## src/rtl/usb_tx_serializer.sv

```systemverilog
// USB full-speed transmit serializer: SYNC, LSB-first data with bit stuffing,
// NRZI line coding and EOP, driving D+/D- with a pad output enable.
`timescale 1ns/1ps
module usb_tx_serializer #(
    parameter int CLKS_PER_BIT = 8
) (
    input  logic       clk,
    input  logic       n_rst,
    input  logic [7:0] tx_data,
    input  logic       tx_valid,
    input  logic       tx_last,
    output logic       tx_ready,
    output logic       dp,
    output logic       dm,
    output logic       tx_oe,
    output logic       tx_busy,
    output logic       tx_done,
    output logic       tx_err
);

    localparam int TW = (CLKS_PER_BIT > 2) ? $clog2(CLKS_PER_BIT) : 1;
    localparam logic [TW-1:0] T_LAST = TW'(CLKS_PER_BIT - 1);
    localparam logic [TW-1:0] T_PRE  = TW'(CLKS_PER_BIT - 2);

    typedef enum logic [2:0] {
        IDLE    = 3'd0,
        SYNC    = 3'd1,
        DATA    = 3'd2,
        STUFF   = 3'd3,
        EOP_SE0 = 3'd4,
        EOP_J   = 3'd5
    } state_t;

    state_t        state_r, state_s;
    logic [TW-1:0] timer_r, timer_s;
    logic [3:0]    idx_r, idx_s;
    logic [7:0]    shift_r, shift_s;
    logic [2:0]    ones_r, ones_s;
    logic          last_r, last_s;
    logic          level_r, level_s;
    logic          dp_r, dp_s, dm_r, dm_s, oe_r, oe_s;
    logic          ready_r, ready_s, done_r, done_s, err_r, err_s;
    logic          boundary_s, pre_s, stuff_need_s, at_byte_end_s;
    logic [2:0]    ones_upd_s;

    // NRZI: a 0 toggles the line level, a 1 holds it (level 1 = J)
    function automatic logic nrzi(input logic level, input logic bit_v);
        return bit_v ? level : ~level;
    endfunction

    assign boundary_s    = (timer_r == T_LAST);
    assign pre_s         = (timer_r == T_PRE);
    assign stuff_need_s  = shift_r[0] && (ones_r == 3'd5);
    assign ones_upd_s    = shift_r[0] ? (ones_r + 3'd1) : 3'd0;
    // A byte ends after the last SYNC bit, a final data bit with no stuff due, or a trailing stuff bit
    assign at_byte_end_s = ((state_r == SYNC)  && (idx_r == 4'd7)) ||
                           ((state_r == DATA)  && (idx_r == 4'd7) && !stuff_need_s) ||
                           ((state_r == STUFF) && (idx_r == 4'd8));

    // State register
    always_ff @(posedge clk or negedge n_rst) begin
        if (!n_rst) begin
            state_r <= IDLE;
        end else begin
            state_r <= state_s;
        end
    end

    // Next-state, bit sequencing and line symbol selection
    always_comb begin
        state_s = state_r;
        idx_s   = idx_r;
        shift_s = shift_r;
        ones_s  = ones_r;
        last_s  = last_r;
        level_s = level_r;
        dp_s    = dp_r;
        dm_s    = dm_r;
        oe_s    = oe_r;
        done_s  = 1'b0;
        if (state_r == IDLE) begin
            timer_s = '0;
        end else if (boundary_s) begin
            timer_s = '0;
        end else begin
            timer_s = timer_r + TW'(1);
        end
        // Handshake is decided one cycle early so tx_ready/tx_err are registered yet land on the boundary
        if (pre_s && at_byte_end_s && !last_r) begin
            ready_s = tx_valid;
            err_s   = ~tx_valid;
        end else begin
            ready_s = 1'b0;
            err_s   = 1'b0;
        end
        if (boundary_s && at_byte_end_s) begin
            if (state_r == DATA) begin
                ones_s = ones_upd_s;
            end else begin
                ones_s = ones_r;
            end
            if (ready_r) begin
                state_s = DATA;
                shift_s = tx_data;
                last_s  = tx_last;
                idx_s   = 4'd0;
                level_s = nrzi(level_r, tx_data[0]);
                {dp_s, dm_s} = {level_s, ~level_s};
            end else begin
                state_s = EOP_SE0;
                idx_s   = 4'd0;
                {dp_s, dm_s} = 2'b00;
            end
        end else begin
            case (state_r)
                IDLE: begin
                    if (tx_valid && !done_r) begin
                        state_s = SYNC;
                        idx_s   = 4'd0;
                        ones_s  = 3'd0;
                        last_s  = 1'b0;
                        oe_s    = 1'b1;
                        level_s = nrzi(1'b1, 1'b0);
                        {dp_s, dm_s} = {level_s, ~level_s};
                    end else begin
                        state_s = IDLE;
                    end
                end
                SYNC: begin
                    if (boundary_s) begin
                        idx_s   = idx_r + 4'd1;
                        level_s = nrzi(level_r, idx_r == 4'd6);
                        {dp_s, dm_s} = {level_s, ~level_s};
                    end else begin
                        state_s = SYNC;
                    end
                end
                DATA: begin
                    if (boundary_s) begin
                        shift_s = {1'b0, shift_r[7:1]};
                        idx_s   = idx_r + 4'd1;
                        if (stuff_need_s) begin
                            state_s = STUFF;
                            ones_s  = 3'd0;
                            level_s = nrzi(level_r, 1'b0);
                        end else begin
                            ones_s  = ones_upd_s;
                            level_s = nrzi(level_r, shift_r[1]);
                        end
                        {dp_s, dm_s} = {level_s, ~level_s};
                    end else begin
                        state_s = DATA;
                    end
                end
                STUFF: begin
                    if (boundary_s) begin
                        state_s = DATA;
                        level_s = nrzi(level_r, shift_r[0]);
                        {dp_s, dm_s} = {level_s, ~level_s};
                    end else begin
                        state_s = STUFF;
                    end
                end
                EOP_SE0: begin
                    if (boundary_s && (idx_r == 4'd1)) begin
                        state_s = EOP_J;
                        level_s = 1'b1;
                        {dp_s, dm_s} = 2'b10;
                    end else if (boundary_s) begin
                        idx_s = idx_r + 4'd1;
                    end else begin
                        state_s = EOP_SE0;
                    end
                end
                EOP_J: begin
                    if (boundary_s) begin
                        state_s = IDLE;
                        done_s  = 1'b1;
                        oe_s    = 1'b0;
                        level_s = 1'b1;
                        {dp_s, dm_s} = 2'b10;
                    end else begin
                        state_s = EOP_J;
                    end
                end
                default: begin
                    state_s = IDLE;
                    oe_s    = 1'b0;
                    level_s = 1'b1;
                    {dp_s, dm_s} = 2'b10;
                end
            endcase
        end
    end

    // Datapath and registered outputs; reset parks the line at J with the pads released
    always_ff @(posedge clk or negedge n_rst) begin
        if (!n_rst) begin
            timer_r <= '0;
            idx_r   <= 4'd0;
            shift_r <= 8'd0;
            ones_r  <= 3'd0;
            last_r  <= 1'b0;
            level_r <= 1'b1;
            dp_r    <= 1'b1;
            dm_r    <= 1'b0;
            oe_r    <= 1'b0;
            ready_r <= 1'b0;
            done_r  <= 1'b0;
            err_r   <= 1'b0;
        end else begin
            timer_r <= timer_s;
            idx_r   <= idx_s;
            shift_r <= shift_s;
            ones_r  <= ones_s;
            last_r  <= last_s;
            level_r <= level_s;
            dp_r    <= dp_s;
            dm_r    <= dm_s;
            oe_r    <= oe_s;
            ready_r <= ready_s;
            done_r  <= done_s;
            err_r   <= err_s;
        end
    end

    assign tx_ready = ready_r;
    assign dp       = dp_r;
    assign dm       = dm_r;
    assign tx_oe    = oe_r;
    assign tx_done  = done_r;
    assign tx_err   = err_r;
    assign tx_busy  = (state_r != IDLE);

endmodule
```

## config.mk

```make
export PLATFORM = ihp-sg13g2
export DESIGN_NAME = usb_tx_serializer
export DESIGN_NICKNAME = d
export VERILOG_FILES = /design/src/rtl/usb_tx_serializer.sv
export SDC_FILE = /design/constraint.sdc
export NUM_CORES = 1
export LEC_CHECK = 0
export ABC_AREA = 1
export BUFFER_PORTS_ARGS = -buffer_cell sg13g2_buf_2
export CORE_UTILIZATION = 45
export CTS_CLUSTER_DIAMETER = 60
export DETAILED_ROUTE_END_ITERATION = 8
export PLACE_DENSITY_LB_ADDON = 0.3
export SYNTH_ARGS = -nofsm -noshare
export SYNTH_HDL_FRONTEND = slang
export SYNTH_SLANG_ARGS = --single-unit
```

## constraint.sdc

```tcl
create_clock -name clk -period 1.2 [get_ports clk]
set_clock_uncertainty 0.1 [all_clocks]
set_input_delay 0.24 -clock clk [delete_from_list [all_inputs] [get_ports clk]]
set_output_delay 0.24 -clock clk [all_outputs]
set_load 0.005 [all_outputs]
```

## ihp-sg13g2_excerpts/config.mk

```make
# Some lines of ihp-sg13g2/config.mk
# A value set with ?= is a default, which the design's own settings replace.
export DONT_USE_CELLS += \
sg13g2_lgcp_1 \
sg13g2_sighold \
sg13g2_slgcp_1 \
sg13g2_dfrbp_2
export IO_PLACER_V ?= Metal2
export IO_PLACER_H ?= Metal3
export CORE_MARGIN ?= 17.5
export PLACE_DENSITY ?= 0.65
export MIN_ROUTING_LAYER    ?= Metal2
export MAX_ROUTING_LAYER    ?= Metal5
```

## ihp-sg13g2_excerpts/tech.lef

```lef
# Some lines of ihp-sg13g2/lef/sg13g2_tech.lef
LAYER Metal2
  TYPE ROUTING ;
  DIRECTION VERTICAL ;
  PITCH 0.48 ;
  WIDTH 0.20 ;
END Metal2
LAYER Metal3
  TYPE ROUTING ;
  DIRECTION HORIZONTAL ;
  PITCH 0.42 ;
  WIDTH 0.20 ;
END Metal3
LAYER Metal4
  TYPE ROUTING ;
  DIRECTION VERTICAL ;
  PITCH 0.48 ;
  WIDTH 0.20 ;
END Metal4
LAYER Metal5
  TYPE ROUTING ;
  DIRECTION HORIZONTAL ;
  PITCH 0.42 ;
  WIDTH 0.20 ;
END Metal5
# Some lines of ihp-sg13g2/lef/sg13g2_stdcell.lef
SITE CoreSite
  CLASS CORE ;
  SIZE 0.48 BY 3.78 ;
END CoreSite
```

## ihp-sg13g2_excerpts/setRC.tcl

```tcl
# Some lines of ihp-sg13g2/setRC.tcl
# Resistance in kohm and capacitance in pF, per um of wire. Final timing uses extracted values instead.
set_layer_rc -layer Metal2 -resistance 2.53519E-03 -capacitance 1.69121E-04
set_layer_rc -layer Metal3 -resistance 1.54329E-03 -capacitance 1.82832E-04
set_layer_rc -layer Metal4 -resistance 6.31424E-04 -capacitance 1.66454E-04
set_layer_rc -layer Metal5 -resistance 6.84051E-04 -capacitance 8.57431E-05
set_wire_rc -signal -resistance 2.07259E-03 -capacitance 1.73072E-04
set_wire_rc -clock -resistance 2.48603E-03 -capacitance 1.44812E-04
```

## ihp-sg13g2_excerpts/cells.lib

```liberty
/* An excerpt, not the whole library; the values are those that the flow read. Cells: for some kinds
   of gate, the type with the most total area after synthesis of run 1. Some cells of the worst
   setup path after synthesis of run 1 are included. Some of that path's arcs have their delay
   table, with only the index points near the path's slews and loads. Other cells, attributes and
   tables are omitted. */
/* ihp-sg13g2/lib/sg13g2_stdcell_typ_1p20V_25C.lib */
library (sg13g2_stdcell_typ_1p20V_25C) {
  delay_model : table_lookup;
  capacitive_load_unit (1,pf);
  leakage_power_unit : "1pW";
  time_unit : "1ns";
  voltage_unit : "1V";
  input_threshold_pct_fall : 50;
  input_threshold_pct_rise : 50;
  nom_temperature : 25;
  nom_voltage : 1.2;
  output_threshold_pct_fall : 50;
  output_threshold_pct_rise : 50;
  slew_lower_threshold_pct_fall : 20;
  slew_lower_threshold_pct_rise : 20;
  slew_upper_threshold_pct_fall : 80;
  slew_upper_threshold_pct_rise : 80;
  operating_conditions (sg13g2_stdcell_typ_1p20V_25C) {
    process : 1;
    temperature : 25;
    voltage : 1.2;
  }
  lu_table_template (TIMING_DELAY_7x7ds1) {
    variable_1 : input_net_transition;
    variable_2 : total_output_net_capacitance;
  }
  cell (sg13g2_a21oi_1) {
    area : 9.072;
    cell_leakage_power : 114.477;
    pin (Y) {
      direction : "output";
      function : "!((A1*A2)+B1)";
      max_capacitance : 0.3;
    }
    pin (A1) {
      direction : "input";
      capacitance : 0.00301392;
    }
    pin (A2) {
      direction : "input";
      capacitance : 0.00304949;
    }
    pin (B1) {
      direction : "input";
      capacitance : 0.00287829;
    }
  }
  cell (sg13g2_dfrbpq_1) {
    area : 48.9888;
    cell_leakage_power : 510.516;
    pin (Q) {
      direction : "output";
      function : "IQ";
      max_capacitance : 0.3;
      timing () {
        related_pin : "CLK";
        timing_sense : non_unate;
        timing_type : rising_edge;
        cell_rise (TIMING_DELAY_7x7ds1) {
          index_1 ("0.0186, 0.0966, 0.174");
          index_2 ("0.0234, 0.039, 0.0648");
          values ( \
            "0.221556, 0.264872, 0.336742", \
            "0.259702, 0.303134, 0.374646", \
            "0.28525, 0.328671, 0.400172" \
          );
        }
      }
    }
    pin (CLK) {
      direction : "input";
      capacitance : 0.00276968;
    }
    pin (D) {
      direction : "input";
      capacitance : 0.00141962;
    }
    pin (RESET_B) {
      direction : "input";
      capacitance : 0.00508666;
    }
    ff (IQ,IQN) {
      clear : "RESET_B'";
      clocked_on : "CLK";
      next_state : "D";
    }
  }
  cell (sg13g2_inv_1) {
    area : 5.4432;
    cell_leakage_power : 63.0032;
    pin (Y) {
      direction : "output";
      function : "!(A)";
      max_capacitance : 0.3;
    }
    pin (A) {
      direction : "input";
      capacitance : 0.00286745;
    }
  }
  cell (sg13g2_nand2_1) {
    area : 7.2576;
    cell_leakage_power : 81.2456;
    pin (Y) {
      direction : "output";
      function : "!(A*B)";
      max_capacitance : 0.3;
    }
    pin (A) {
      direction : "input";
      capacitance : 0.00288593;
    }
    pin (B) {
      direction : "input";
      capacitance : 0.00297812;
    }
  }
  cell (sg13g2_nand2_2) {
    area : 10.8864;
    pin (Y) {
      direction : "output";
      function : "!(A*B)";
      max_capacitance : 0.6;
      timing () {
        related_pin : "A";
        timing_sense : negative_unate;
        timing_type : combinational;
        cell_fall (TIMING_DELAY_7x7ds1) {
          index_1 ("0.0186, 0.0966, 0.174, 0.3294");
          index_2 ("0.001, 0.0468");
          values ( \
            "0.027759, 0.128487", \
            "0.0486642, 0.169885", \
            "0.0604594, 0.205843", \
            "0.0763355, 0.262417" \
          );
        }
      }
      timing () {
        related_pin : "B";
        timing_sense : negative_unate;
        timing_type : combinational;
        cell_rise (TIMING_DELAY_7x7ds1) {
          index_1 ("0.0186, 0.0966, 0.174, 0.3294");
          index_2 ("0.001, 0.0468");
          values ( \
            "0.0246127, 0.0903247", \
            "0.0487727, 0.133504", \
            "0.0611994, 0.168046", \
            "0.0776601, 0.22231" \
          );
        }
        cell_fall (TIMING_DELAY_7x7ds1) {
          index_1 ("0.0186, 0.0966, 0.174");
          index_2 ("0.001, 0.0468");
          values ( \
            "0.0335398, 0.133185", \
            "0.0573555, 0.170153", \
            "0.0707263, 0.201703" \
          );
        }
      }
    }
    pin (A) {
      direction : "input";
      capacitance : 0.00559162;
    }
    pin (B) {
      direction : "input";
      capacitance : 0.00571313;
    }
  }
  cell (sg13g2_nor2_1) {
    area : 7.2576;
    cell_leakage_power : 82.9235;
    pin (Y) {
      direction : "output";
      function : "!(A+B)";
      max_capacitance : 0.3;
      timing () {
        related_pin : "B";
        timing_sense : negative_unate;
        timing_type : combinational;
        cell_rise (TIMING_DELAY_7x7ds1) {
          index_1 ("0.0186, 0.0966, 0.174");
          index_2 ("0.001, 0.0234");
          values ( \
            "0.0354437, 0.167884", \
            "0.0583183, 0.203188", \
            "0.0706742, 0.236449" \
          );
        }
      }
    }
    pin (A) {
      direction : "input";
      capacitance : 0.00304068;
    }
    pin (B) {
      direction : "input";
      capacitance : 0.00291906;
    }
  }
}
```

Use of the excerpt's cells after synthesis of run 1.
Instances and area: dfrbpq_1 (number 29, area of all instances 1420.7 um^2); nand2_1 (number 82, area of all instances 595.1 um^2); nor2_1 (number 27, area of all instances 196.0 um^2); nand2_2 (number 12, area of all instances 130.6 um^2); a21oi_1 (number 11, area of all instances 99.8 um^2); inv_1 (number 18, area of all instances 98.0 um^2); other types (18) (number 61, area of all instances 615.0 um^2); total (number 240, area of all instances 3155.2 um^2).

Worst setup path after synthesis of run 1, arc by arc. OpenSTA, ideal clock, no wires.

Path kind: flip-flop to flip-flop. Launch clock arrival: 0.0000 ns.

Arc by arc: dfrbpq_1 (arc CLK->Q, edges rise->rise, input slew 0.0000 ns, load capacitance 0.0320 pF, arc delay 0.2363 ns, output arrival 0.2363 ns); nand2_2 (arc A->Y, edges rise->fall, input slew 0.1375 ns, load capacitance 0.0060 pF, arc delay 0.0694 ns, output arrival 0.3057 ns); nor2_1 (arc B->Y, edges fall->rise, input slew 0.0506 ns, load capacitance 0.0060 pF, arc delay 0.0755 ns, output arrival 0.3812 ns); nand4_1 (arc A->Y, edges rise->fall, input slew 0.0737 ns, load capacitance 0.0115 pF, arc delay 0.1616 ns, output arrival 0.5428 ns); nand2_2 (arc B->Y, edges fall->rise, input slew 0.1644 ns, load capacitance 0.0116 pF, arc delay 0.0837 ns, output arrival 0.6265 ns); nand2_2 (arc A->Y, edges rise->fall, input slew 0.0625 ns, load capacitance 0.0263 pF, arc delay 0.1016 ns, output arrival 0.7281 ns); nand2_2 (arc A->Y, edges fall->rise, input slew 0.0950 ns, load capacitance 0.0309 pF, arc delay 0.0972 ns, output arrival 0.8253 ns); nand2_2 (arc B->Y, edges rise->fall, input slew 0.0827 ns, load capacitance 0.0199 pF, arc delay 0.0987 ns, output arrival 0.9240 ns); nand2_1 (arc A->Y, edges fall->rise, input slew 0.0763 ns, load capacitance 0.0029 pF, arc delay 0.0451 ns, output arrival 0.9692 ns); nand2_1 (arc A->Y, edges rise->fall, input slew 0.0343 ns, load capacitance 0.0014 pF, arc delay 0.0366 ns, output arrival 1.0058 ns).

Arrival time: 1.0058 ns. Required time: 0.9807 ns. Setup slack: -0.0251 ns.

==> results of run 1 <==
==> logic make-up (layout without fill, tap and decap cells) <==
kind of cell | after synthesis | after routing | share of synthesized area [%]
AO/OA/AOI/OAI | 18 | 18 | 5.40
XOR/XNOR | 5 | 5 | 2.30
buffers and inverters | 26 | 149 | 5.41
flip-flops | 29 | 29 | 45.0
AND/OR/NAND/NOR | 162 | 162 | 41.9
==> critical path, delay by kind of cell, from the launching register on <==
family,cells,cell delay (ns)
AO/OA/AOI/OAI,1,0.11
AND/OR/NAND/NOR,9,0.58
buffers and inverters,3,0.28
flip-flops,1,0.19
==> stage by stage <==
step	setup slack (ns)	std cells	hold slack (ns)	total power, mW
after floorplan	0.0105	240	0.169	1.26
after global placement	-0.0952	324	0.184	1.29
after detailed placement	-0.128	324	0.187	1.29
after CTS	-0.0911	363	0.0766	1.85
after global routing	-0.258	363	0.0970	1.90
final	-0.170	363	0.0952	1.84
==> how the worst max path moves through the flow <==
| stage | start | to | cells after the start |
|---|---|---|---|
| floorplan | idx_r[0] | shift_r[0] | 11 |
| global placement | state_r[1] | level_r | 12 |
| detailed placement | idx_r[0] | level_r | 11 |
| CTS | state_r[1] | idx_r[2] | 13 |
| global route | state_r[1] | shift_r[5] | 13 |
| finish | state_r[1] | level_r | 13 |
==> repair_timing <==
| item | CTS | global route |
|---|---|---|
| resized for setup | 25 | 40 |
| setup endpoints to repair | 21 | 25 |
| pin swaps | 6 | 19 |
| setup buffers | 24 | 3 |
==> routing by layer <==
metal	routed length, um	GRT usage [%]
Metal5	0	0
Metal3	2740	9.92
Metal2	3660	18.3
Metal4	474	0.404
==> placed cells by master (no fill, tap or decap), types with 2 or more instances in the layout <==
master | netlist | final
buf_2 | 2 | 32
a21oi_1 | 11 | 6
dfrbpq_2 | 0 | 4
o21ai_1 | 5 | 5
buf_8 | 0 | 5
inv_1 | 18 | 20
nor2_2 | 3 | 11
dfrbpq_1 | 29 | 25
nand4_1 | 2 | 2
nor4_1 | 2 | 2
nand3_1 | 16 | 16
nor2b_2 | 0 | 2
nor3_1 | 3 | 3
inv_4 | 1 | 2
nor2_1 | 27 | 19
buf_1 | 0 | 76
nand2_1 | 82 | 50
a21oi_2 | 1 | 6
buf_4 | 1 | 10
nand2_2 | 12 | 44
nor3_2 | 2 | 2
xnor2_1 | 4 | 4
inv_2 | 4 | 4
nand2b_1 | 6 | 5
nor2b_1 | 6 | 4
==> registers in the layout (all words and copies together), names as in the netlist, 3 cells and up <==
register,cells
idx_r,4
timer_r,3
shift_r,8
state_r,3
ones_r,3
==> power breakdown <==
part / internal [mW] / total [mW] / switching, mW
clock: 0.309 / 0.564 / 0.255
sequential: 1.24 / 1.24 / 0.000614
combinational: 0.0145 / 0.0335 / 0.0189
total: 1.56 / 1.84 / 0.274
==> layout make-up <==
type | instances | area share (%)
Clock inverter | 3 | 0.368
Sequential cell | 29 | 32.1
Multi-Input combinational cell | 185 | 39.4
Timing Repair Buffer | 111 | 21.4
Clock buffer | 12 | 3.43
Inverter | 23 | 3.23
==> flow_summary_export.csv, run 1 <==
group,metric,value,unit
status,outcome,"finished, violations left",
status,violations,"setup timing",
route,drc_errors,0,
route,ant_nets,0,
route,dr.pass1.iters,4,
die,die_x,119,um
pwr,leakage,163,nW
logic_synthesis,synth.avg_cell_area,13.1,um2
clock_tree,htree_num_levels,3,
die,ios,19,
route,wirelength,6870,um
final_layout,layout.nets,371,
logic_synthesis,synthTopCellsByArea,"dfrbpq_1 (45%), nand2_1 (19%), nor2_1 (6.2%)",
logic_synthesis,ys_types,24,
pwr,p_per_area,414,nW/um2
hold_path,worstHoldPathCells,3,
clock_tree,root_buffer,"buf_4",
hold_path,min-delay-start,"tx_valid",
timing,max-slew-margin-rel,91.1,%
placed_design,dpl.hpwl,4740,um
setup_path,crit_top_cell,"nand2_2",
setup_path,endpoint_kind,"flip-flop",
die,die_area,14100,um2
global_route,antenna_found_initial,0,
logic_synthesis,ys_ff_latch,29,
placed_design,gp_congestion,0.492,
setup_path,crit_fanout,8,
setup_path,max_stage_delay,0.19,ns
clock_tree,cts_inserted_buffers,9,
clock_tree,clockBufferDepth,2,
logic_synthesis,ys_warn_count,1,
pwr,ir_drop,10.1,mV
die,nWellTaps,0,
route,drt_iter0_drc,101,
clock_tree,clock-sinks,29,
setup_path,worstPathArrival,1.37,ns
timing,drv_fanout,0,
setup_path,r2r_start,"state_r[1]",
logic_synthesis,synth.net_count,252,
global_route,grt_pass1_wl,10800,um
timing,fin_crit,1.37,ns
global_route,grt_max_degree,9,
logic_synthesis,yosysSeqAreaShare,45.0,%
hold_path,hold_path_class,"input port to flip-flop",
final_layout,final_cell_area,4440,um2
logic_synthesis,synth_largest_type_area_fraction,45.0,%
final_layout,fill_cells,344,
logic_synthesis,synth_most_common_cell,"nand2_1",
setup_path,cp_cell_sequence,"buf_1 -> nand2_2 -> nor2_2 -> nand2_2 -> nand2_2 -> nand2_2 -> a21oi_2 -> buf_2 -> buf_8 -> nor2_2 -> nor2_2 -> nand2_2 -> nand2_2",
logic_synthesis,synth_cells,240,
setup_path,start_kind,"flip-flop",
final_layout,antennaDiodeCount,0,
clock_tree,hold_buffers,0,
logic_synthesis,yosysTopAreaCell,"dfrbpq_1",
timing,fmaxAchievable,730,MHz
timing,finalSetupViolations,22,
logic_synthesis,synthFlopType,"dfrbpq_1",
final_layout,multi_input_area,1750,um2
timing,fin_ws,-0.170,ns
timing,final-max-slew-violation-count,0,
logic_synthesis,synthTopCellsByCount,"nand2_1 (82), dfrbpq_1 (29), nor2_1 (27)",
final_layout,area_growth,40.8,%
setup_path,critical_path_required,1.20,ns
clock_tree,tritoncts,"done",
setup_path,rr_worst_depth,13,
placed_design,postPlaceCellArea,3830,um2
route,vias,1967,
global_route,grt_overflow,0,
route,via_per_inst,5.42,
clock_tree,path_clk_slew,0.04,ns
global_route,grt_usage,6.89,%
die,core.rowCount,21,
final_layout,layout-drive-gt1-share,33.9,%
logic_synthesis,netlist_area,3160,um2
final_layout,regArea,1430,um2
timing,finalHoldViolations,0,
die,initial_core_util,47.9,%
die,core-area,6590,um2
setup_path,r2r_end,"level_r",
die,die_y,119,um
global_route,grt_pass1_vias,1864,
timing,worst_pin_slew,0.224,ns
setup_path,setup.worst_path.class,"flip-flop to flip-flop",
setup_path,worst_path_max_delay_cell,"dfrbpq_2",
route,wl_per_cell,18.9,um
timing,setup-tns-final,-2.73,ns
clock_tree,clk_latency,0.22,ns
job,maxCapViolCount,0,
final_layout,fin_util,67.4,%
timing,fin_crit_sh,114,%
timing,rsz0062_at_grt,"yes",
placed_design,portBuffers,18,
hold_path,min_to,"tx_err",
setup_path,reg2reg_slack,-0.17,ns
No activity file was read; power rests on OpenSTA's default activity.
==> inputs of run 2 (changes only) <==
--- a/config.mk
+++ b/config.mk
@@ -5,9 +5,10 @@
 export SDC_FILE = /design/constraint.sdc
 export NUM_CORES = 1
 export LEC_CHECK = 0
-export ABC_AREA = 1
 export BUFFER_PORTS_ARGS = -buffer_cell sg13g2_buf_2
-export CORE_UTILIZATION = 45
+export CELL_PAD_IN_SITES_DETAIL_PLACEMENT = 1
+export CELL_PAD_IN_SITES_GLOBAL_PLACEMENT = 2
+export CORE_UTILIZATION = 35
 export CTS_CLUSTER_DIAMETER = 60
 export DETAILED_ROUTE_END_ITERATION = 8
 export PLACE_DENSITY_LB_ADDON = 0.3
==> run 2 against run 1 <==
The flow still finishes with violations (setup timing). Core utilization fell by 18 points. Flip-flop and latch count did not move. Critical endpoint is now shift_r[3]. Synthesized area rose by 5.8%. Register-to-register slack got worse by 0.04 ns. First-iteration DRC count fell by 17%. Clock power rose by 5.0%. Cell area rose by 2.4%. Sequential power rose by 3%. Largest cell class unchanged. Wire length rose by 19%. Clock-buffer cell count rose by 1. Synthesized cell count fell by 9.2%. Global-route usage fell by 0.29 points.
==> flow_summary_export.csv, run 2 <==
group,metric,value,unit
route,wl_metal3,3400,um
hold_path,hold_path_class,"input port to flip-flop",
clock_tree,path_clk_slew,0.05,ns
setup_path,crit_buf_inv,2,
setup_path,worst_path_max_delay_cell,"dfrbpq_2",
pwr,p_per_area,418,nW/um2
route,via_per_inst,5.72,
pwr,power.internal,1.61,mW
die,die_x,133,um
die,die_y,133,um
status,violations,"setup timing",
timing,drv_fanout,0,
global_route,grt_pass1_vias,2083,
logic_synthesis,synth_compound_area_share,16.6,%
final_layout,largest_reg_flops,8,
global_route,grt_overflow,0,
timing,setup-tns-final,-3.35,ns
final_layout,top_register,"shift_r",
pwr,power,1.90,mW
clock_tree,clk_latency,0.23,ns
final_layout,final_common_cell,"buf_1",
logic_synthesis,synth_comb_area_leader,"simple AND/OR/NAND/NOR gates",
pwr,pwr-share-comb,1.9,%
logic_synthesis,synth.avg_cell_area,15.3,um2
logic_synthesis,synth-simple-area-share,24.1,%
logic_synthesis,synthFlopType,"dfrbpq_1",
die,ios,19,
global_route,antenna_found_initial,0,
pwr,power_frac_seq,67.0,%
logic_synthesis,yosysTopAreaCell,"dfrbpq_1",
logic_synthesis,yosysSeqAreaShare,42.6,%
pwr,clkPwrFrac,31.1,%
die,nWellTaps,0,
status,outcome,"finished, violations left",
final_layout,layout-drive-gt1-share,27.5,%
final_layout,fin_util,49.6,%
logic_synthesis,synth_cells,218,
route,wirelength,8180,um
final_layout,fill_cells,683,
final_layout,final_cell_mix,"buf_1 (82), buf_2 (36), o21ai_1 (22)",
route,drc_errors,0,
logic_synthesis,ys_types,34,
setup_path,endpoint_kind,"flip-flop",
route,wl_per_cell,23.7,um
die,core.rowCount,25,
logic_synthesis,synthTopCellsByArea,"dfrbpq_1 (43%), o21ai_1 (6.0%), nand2_1 (5.2%)",
logic_synthesis,ys_warn_count,1,
placed_design,postPlaceCellArea,4130,um2
setup_path,worstPathArrival,1.41,ns
clock_tree,cts_inserted_buffers,9,
timing,fin_crit,1.41,ns
logic_synthesis,synth.net_count,230,
pwr,p_sw,0.294,mW
setup_path,max_stage_delay,0.20,ns
clock_tree,clock-sinks,29,
route,dr.pass1.iters,4,
setup_path,start_kind,"flip-flop",
placed_design,portBuffers,18,
pwr,leakage,272,nW
route,drt_iter0_drc,84,
clock_tree,tritoncts,"done",
final_layout,area_growth,36.2,%
job,maxCapViolCount,0,
logic_synthesis,synth_mux_area_share,7.99,%
route,wirelength_metal2,4610,um
final_layout,biggestRegsByFlops,"shift_r: 8 flops, idx_r: 4 flops",
logic_synthesis,synthXorXnorAreaFrac,1.74,%
placed_design,gp_congestion,0.455,
route,vias,1972,
final_layout,layout.nets,352,
die,initial_core_util,36.4,%
logic_synthesis,synth_largest_type_area_fraction,42.6,%
timing,fin_crit_sh,118,%
setup_path,crit_fanout,7,
die,core-area,9160,um2
setup_path,cpLargestDelayFamily,"simple AND/OR/NAND/NOR gates",
final_layout,antennaDiodeCount,0,
timing,finalHoldViolations,0,
timing,worst_pin_slew,0.198,ns
global_route,grt_max_degree,9,
global_route,grt_usage,6.60,%
timing,max-slew-margin-rel,92.1,%
pwr,p_sw_share,15.5,%
logic_synthesis,netlist_area,3340,um2
timing,final-max-slew-violation-count,0,
timing,rsz0062_at_grt,"yes",
route,wl_metal4,174,um
setup_path,cp_cell_sequence,"nand3_1 -> nor2_2 -> nand4_1 -> buf_2 -> a21oi_2 -> buf_8 -> mux2_2 -> mux2_1",
global_route,grt_pass1_wl,12800,um
route,ant_nets,0,
placed_design,dpl.hpwl,6130,um
timing,fin_ws,-0.212,ns
timing,fmaxAchievable,708,MHz
setup_path,setup.worst_path.class,"flip-flop to flip-flop",
clock_tree,root_buffer,"buf_4",
setup_path,critical_path_required,1.20,ns
logic_synthesis,synth_most_common_cell,"dfrbpq_1",
logic_synthesis,ys_ff_latch,29,
logic_synthesis,synthTopCellsByCount,"dfrbpq_1 (29), nand2_1 (24), o21ai_1 (22)",
die,die_area,17600,um2
final_layout,final_cell_area,4550,um2
clock_tree,clockBufferDepth,2,
clock_tree,htree_num_levels,3,
timing,finalSetupViolations,25,
pwr,ir_drop,2.96,mV
==> run 2: worst register-to-register path, stage delays in order (launching register included) <==
cell and delay [ns]:
dfrbpq_2 0.20, nand3_1 0.16, nor2_2 0.09, nand4_1 0.11, buf_2 0.11, a21oi_2 0.11, buf_8 0.12, mux2_2 0.17
mux2_1 0.11
==> run 2: layer usage <==
metal	vias to the layer above	global-route usage, %	share of wire, %
Metal3	32	9.91	42
Metal1	1038	-	-
Metal5	-	0	0
Metal4	0	0	2.1
Metal2	902	17.4	56
==> run 2: timing repair <==
action	in CTS	in global routing
setup buffers	14	7
endpoints found under the hold margin	0	0
hold buffers	0	0
endpoints found under the setup margin	25	26
resized for setup	20	14
pin swaps	11	9
gates cloned	0	0
==> run 2: power groups by stage <==
stage                     clock (mW)  combinational [mW]  sequential [mW]
after floorplan                    0             0.00350             1.29
after global placement             0              0.0359             1.29
after detailed placement           0              0.0361             1.29
after CTS                      0.604              0.0365             1.28
after global routing           0.650              0.0401             1.27
final                          0.592              0.0357             1.28
==> run 2: worst paths after layout <==
path	cells after the start	end	start	slack [ns]
max	8	shift_r[3]	idx_r[1]	-0.21
min	3	last_r	tx_last	0.09
max reg2reg	8	shift_r[3]	idx_r[1]	-0.21
min reg2reg	2	tx_oe	tx_oe	0.20
max in group asynchronous	2	ones_r[2]	n_rst	0.60
min in group asynchronous	1	shift_r[2]	n_rst	0.13
==> run 2: final cells by class <==
class                      count  area, um2  area share [%]
clock buffer                  13        160            3.51
timing repair buffer         121       1050            23.1
sequential                    29       1440            31.6
inverter                      17       96.2            2.11
clock inverter                 3       16.3           0.359
multi-input combinational    162       1790            39.3
==> run 2: stage by stage <==
step | hold slack, ns | worst slack [ns] | cells
2_1_floorplan | 0.166 | -0.161 | 218
3_3_place_gp | 0.191 | -0.198 | 314
3_5_place_dp | 0.191 | -0.244 | 314
4_1_cts | 0.0844 | -0.196 | 343
5_1_grt | 0.0813 | -0.282 | 345
6_report | 0.0927 | -0.212 | 345
==> run 2: logic make-up after synthesis <==
kind of cell / after synthesis
simple gates: 91
compound gates: 53
flops: 29
buf+inv: 27
mux: 14
xor+xnor: 4
==> inputs of run 3 (changes only) <==
--- a/config.mk
+++ b/config.mk
@@ -8,9 +8,10 @@
 export BUFFER_PORTS_ARGS = -buffer_cell sg13g2_buf_2
 export CELL_PAD_IN_SITES_DETAIL_PLACEMENT = 1
 export CELL_PAD_IN_SITES_GLOBAL_PLACEMENT = 2
-export CORE_UTILIZATION = 35
+export CORE_UTILIZATION = 39
 export CTS_CLUSTER_DIAMETER = 60
 export DETAILED_ROUTE_END_ITERATION = 8
+export GPL_TIMING_DRIVEN = 0
 export PLACE_DENSITY_LB_ADDON = 0.3
 export SYNTH_ARGS = -nofsm -noshare
 export SYNTH_HDL_FRONTEND = slang
==> constraint.sdc (replaced) <==
create_clock -name clk -period 1.31 [get_ports clk]
set_clock_uncertainty 0.1 [all_clocks]
set_input_delay 0.262 -clock clk [delete_from_list [all_inputs] [get_ports clk]]
set_output_delay 0.262 -clock clk [all_outputs]
set_load 0.005 [all_outputs]
==> run 3 against run 2 <==
The run still ends with setup timing unresolved. First-iteration DRC count rose by 54%. Via count fell by 6.1%. Die area fell by 7.6%. Global-route usage rose by 0.83 points. Highest routed layer unchanged. Core utilization rose by 2.1 points. Setup slack improved by 0.072 ns. Clock power fell by 12%. Largest power group unchanged. Flip-flop and latch count did not move. Power fell by 9.5%. Maximum frequency fell by 2.6%. Critical path type unchanged.
==> flow_summary_export.csv, run 3 (synthesized netlist as in run 2, its figures left out) <==
group,metric,value,unit
status,outcome,"finished, violations left",
status,violations,"setup timing",
pwr,p_sw_share,15.0,%
clock_tree,path_clk_slew,0.04,ns
pwr,power_frac_seq,67.9,%
final_layout,antennaDiodeCount,0,
final_layout,final_common_cell,"buf_1",
die,die_y,128,um
global_route,grt_max_degree,9,
clock_tree,clock-sinks,29,
timing,fin_ws,-0.140,ns
pwr,clkPwrFrac,30.3,%
timing,fin_crit_sh,111,%
final_layout,biggestRegsByFlops,"shift_r: 8 flops, idx_r: 4 flops",
clock_tree,hold_buffers,0,
route,drt_iter0_drc,129,
timing,fmaxAchievable,690,MHz
timing,finalSetupViolations,21,
route,vias,1851,
route,ant_nets,0,
timing,max-slew-margin-rel,90.0,%
setup_path,crit_fanout,4,
final_layout,largest_reg_flops,8,
setup_path,setup.worst_path.class,"flip-flop to flip-flop",
final_layout,top_register,"shift_r",
clock_tree,root_buffer,"buf_4",
clock_tree,htree_num_levels,3,
final_layout,final_cell_mix,"buf_1 (36), buf_2 (31), o21ai_1 (22)",
clock_tree,clk_latency,0.22,ns
timing,worst_pin_slew,0.252,ns
global_route,antenna_found_initial,0,
global_route,grt_usage,7.44,%
placed_design,gp_congestion,0.448,
die,core-area,8360,um2
route,wirelength,8040,um
setup_path,critical_path_required,1.29,ns
final_layout,layout-drive-gt1-share,32.9,%
pwr,p_sw,0.258,mW
placed_design,place_ws,-0.736,ns
route,wirelength_metal2,4160,um
global_route,grt_pass1_vias,1983,
final_layout,regArea,1440,um2
placed_design,place_inst,250,
die,die_area,16300,um2
pwr,p_per_area,398,nW/um2
global_route,grt_overflow,0,
setup_path,endpoint_kind,"flip-flop",
timing,drv_fanout,0,
route,drc_errors,0,
final_layout,area_growth,29.6,%
final_layout,fin_cells,301,
clock_tree,clockBufferDepth,2,
route,via_per_inst,6.15,
placed_design,dpl.hpwl,5610,um
pwr,power,1.72,mW
timing,fin_crit,1.45,ns
route,dr.pass1.iters,4,
job,maxCapViolCount,0,
setup_path,worstPathArrival,1.43,ns
placed_design,portBuffers,18,
pwr,ir_drop,4.46,mV
die,nWellTaps,0,
hold_path,hold_path_class,"input port to flip-flop",
die,die_x,128,um
pwr,leakage,247,nW
final_layout,layout.nets,309,
pwr,pwr-share-comb,1.8,%
timing,final-max-slew-violation-count,0,
final_layout,multi_input_area,1790,um2
route,wl_metal3,3540,um
die,initial_core_util,39.9,%
clock_tree,tritoncts,"done",
route,wl_per_cell,26.7,um
pwr,power.internal,1.46,mW
clock_tree,cts_inserted_buffers,9,
route,wl_metal4,344,um
setup_path,start_kind,"flip-flop",
global_route,grt_pass1_wl,13100,um
die,ios,19,
timing,rsz0062_at_grt,"yes",
final_layout,fill_cells,596,
timing,finalHoldViolations,0,
die,core.rowCount,24,
run 3: path summary, 6_finish.rpt:
kind | startpoint | endpoint | slack, ns | cells after the start
worst max-delay path | idx_r[1] | level_r | -0.14 | 9
worst min-delay path | tx_valid | tx_err | 0.1 | 2
worst max register to register | idx_r[1] | level_r | -0.14 | 9
worst min register to register | tx_oe | tx_oe | 0.20 | 2
max in group asynchronous | n_rst | ones_r[0] | 0.39 | 3
min in group asynchronous | n_rst | shift_r[6] | 0.14 | 1
run 3: timing repair:
action                                  in CTS  in global routing
pin swaps                                   23                 18
gates resized for setup                     50                 12
endpoints found under the setup margin      25                 25
endpoints found under the hold margin        0                  0
setup buffers                               32                  8
run 3: metal layers:
metal	up-vias	track usage, %	part of all wire [%]
Metal1	955	-	-
Metal2	848	19.3	52
Metal3	48	11.3	44
Metal4	0	0.147	4.3
Metal5	-	0	0
run 3: final cells by class:
type                    count  area share (%)
clock buffers              12            3.52
multi-input cells         162            41.4
inverters                  17            2.22
repair buffers             70            16.5
clock inverters             3           0.378
flip-flops and latches     29            33.3
plain buffers               8            2.68
run 3: through the flow:
| stage | utilization [%] | area (um2) | hold slack, ns | setup TNS, ns |
|---|---|---|---|---|
| after floorplan | - | 3350 | 0.176 | -0.357 |
| after global placement | 42.0 | 3510 | 0.188 | -4.82 |
| after detailed placement | 43.2 | 3610 | 0.194 | -11.09 |
| after CTS | 50.9 | 4260 | 0.0776 | -2.31 |
| after global routing | 51.7 | 4330 | 0.0740 | -3.56 |
| final | 51.7 | 4330 | 0.0972 | -1.63 |
run 3: worst max-delay path: stages, from the launching register on:
cell and delay, ns:
dfrbpq_2 0.19, buf_1 0.08, or2_2 0.14, buf_2 0.09
nor2_1 0.14, a21o_1 0.16, a221oi_1 0.08, buf_2 0.11
o21ai_1 0.10, nand3_1 0.11
run 3: power by group through the flow:
stage | registers [mW] | clock network [mW] | logic, mW
floorplan | 1.18 | 0 | 0.00320
global placement | 1.18 | 0 | 0.0272
detailed placement | 1.18 | 0 | 0.0317
CTS | 1.17 | 0.548 | 0.0323
global route | 1.17 | 0.591 | 0.0354
finish | 1.17 | 0.522 | 0.0314
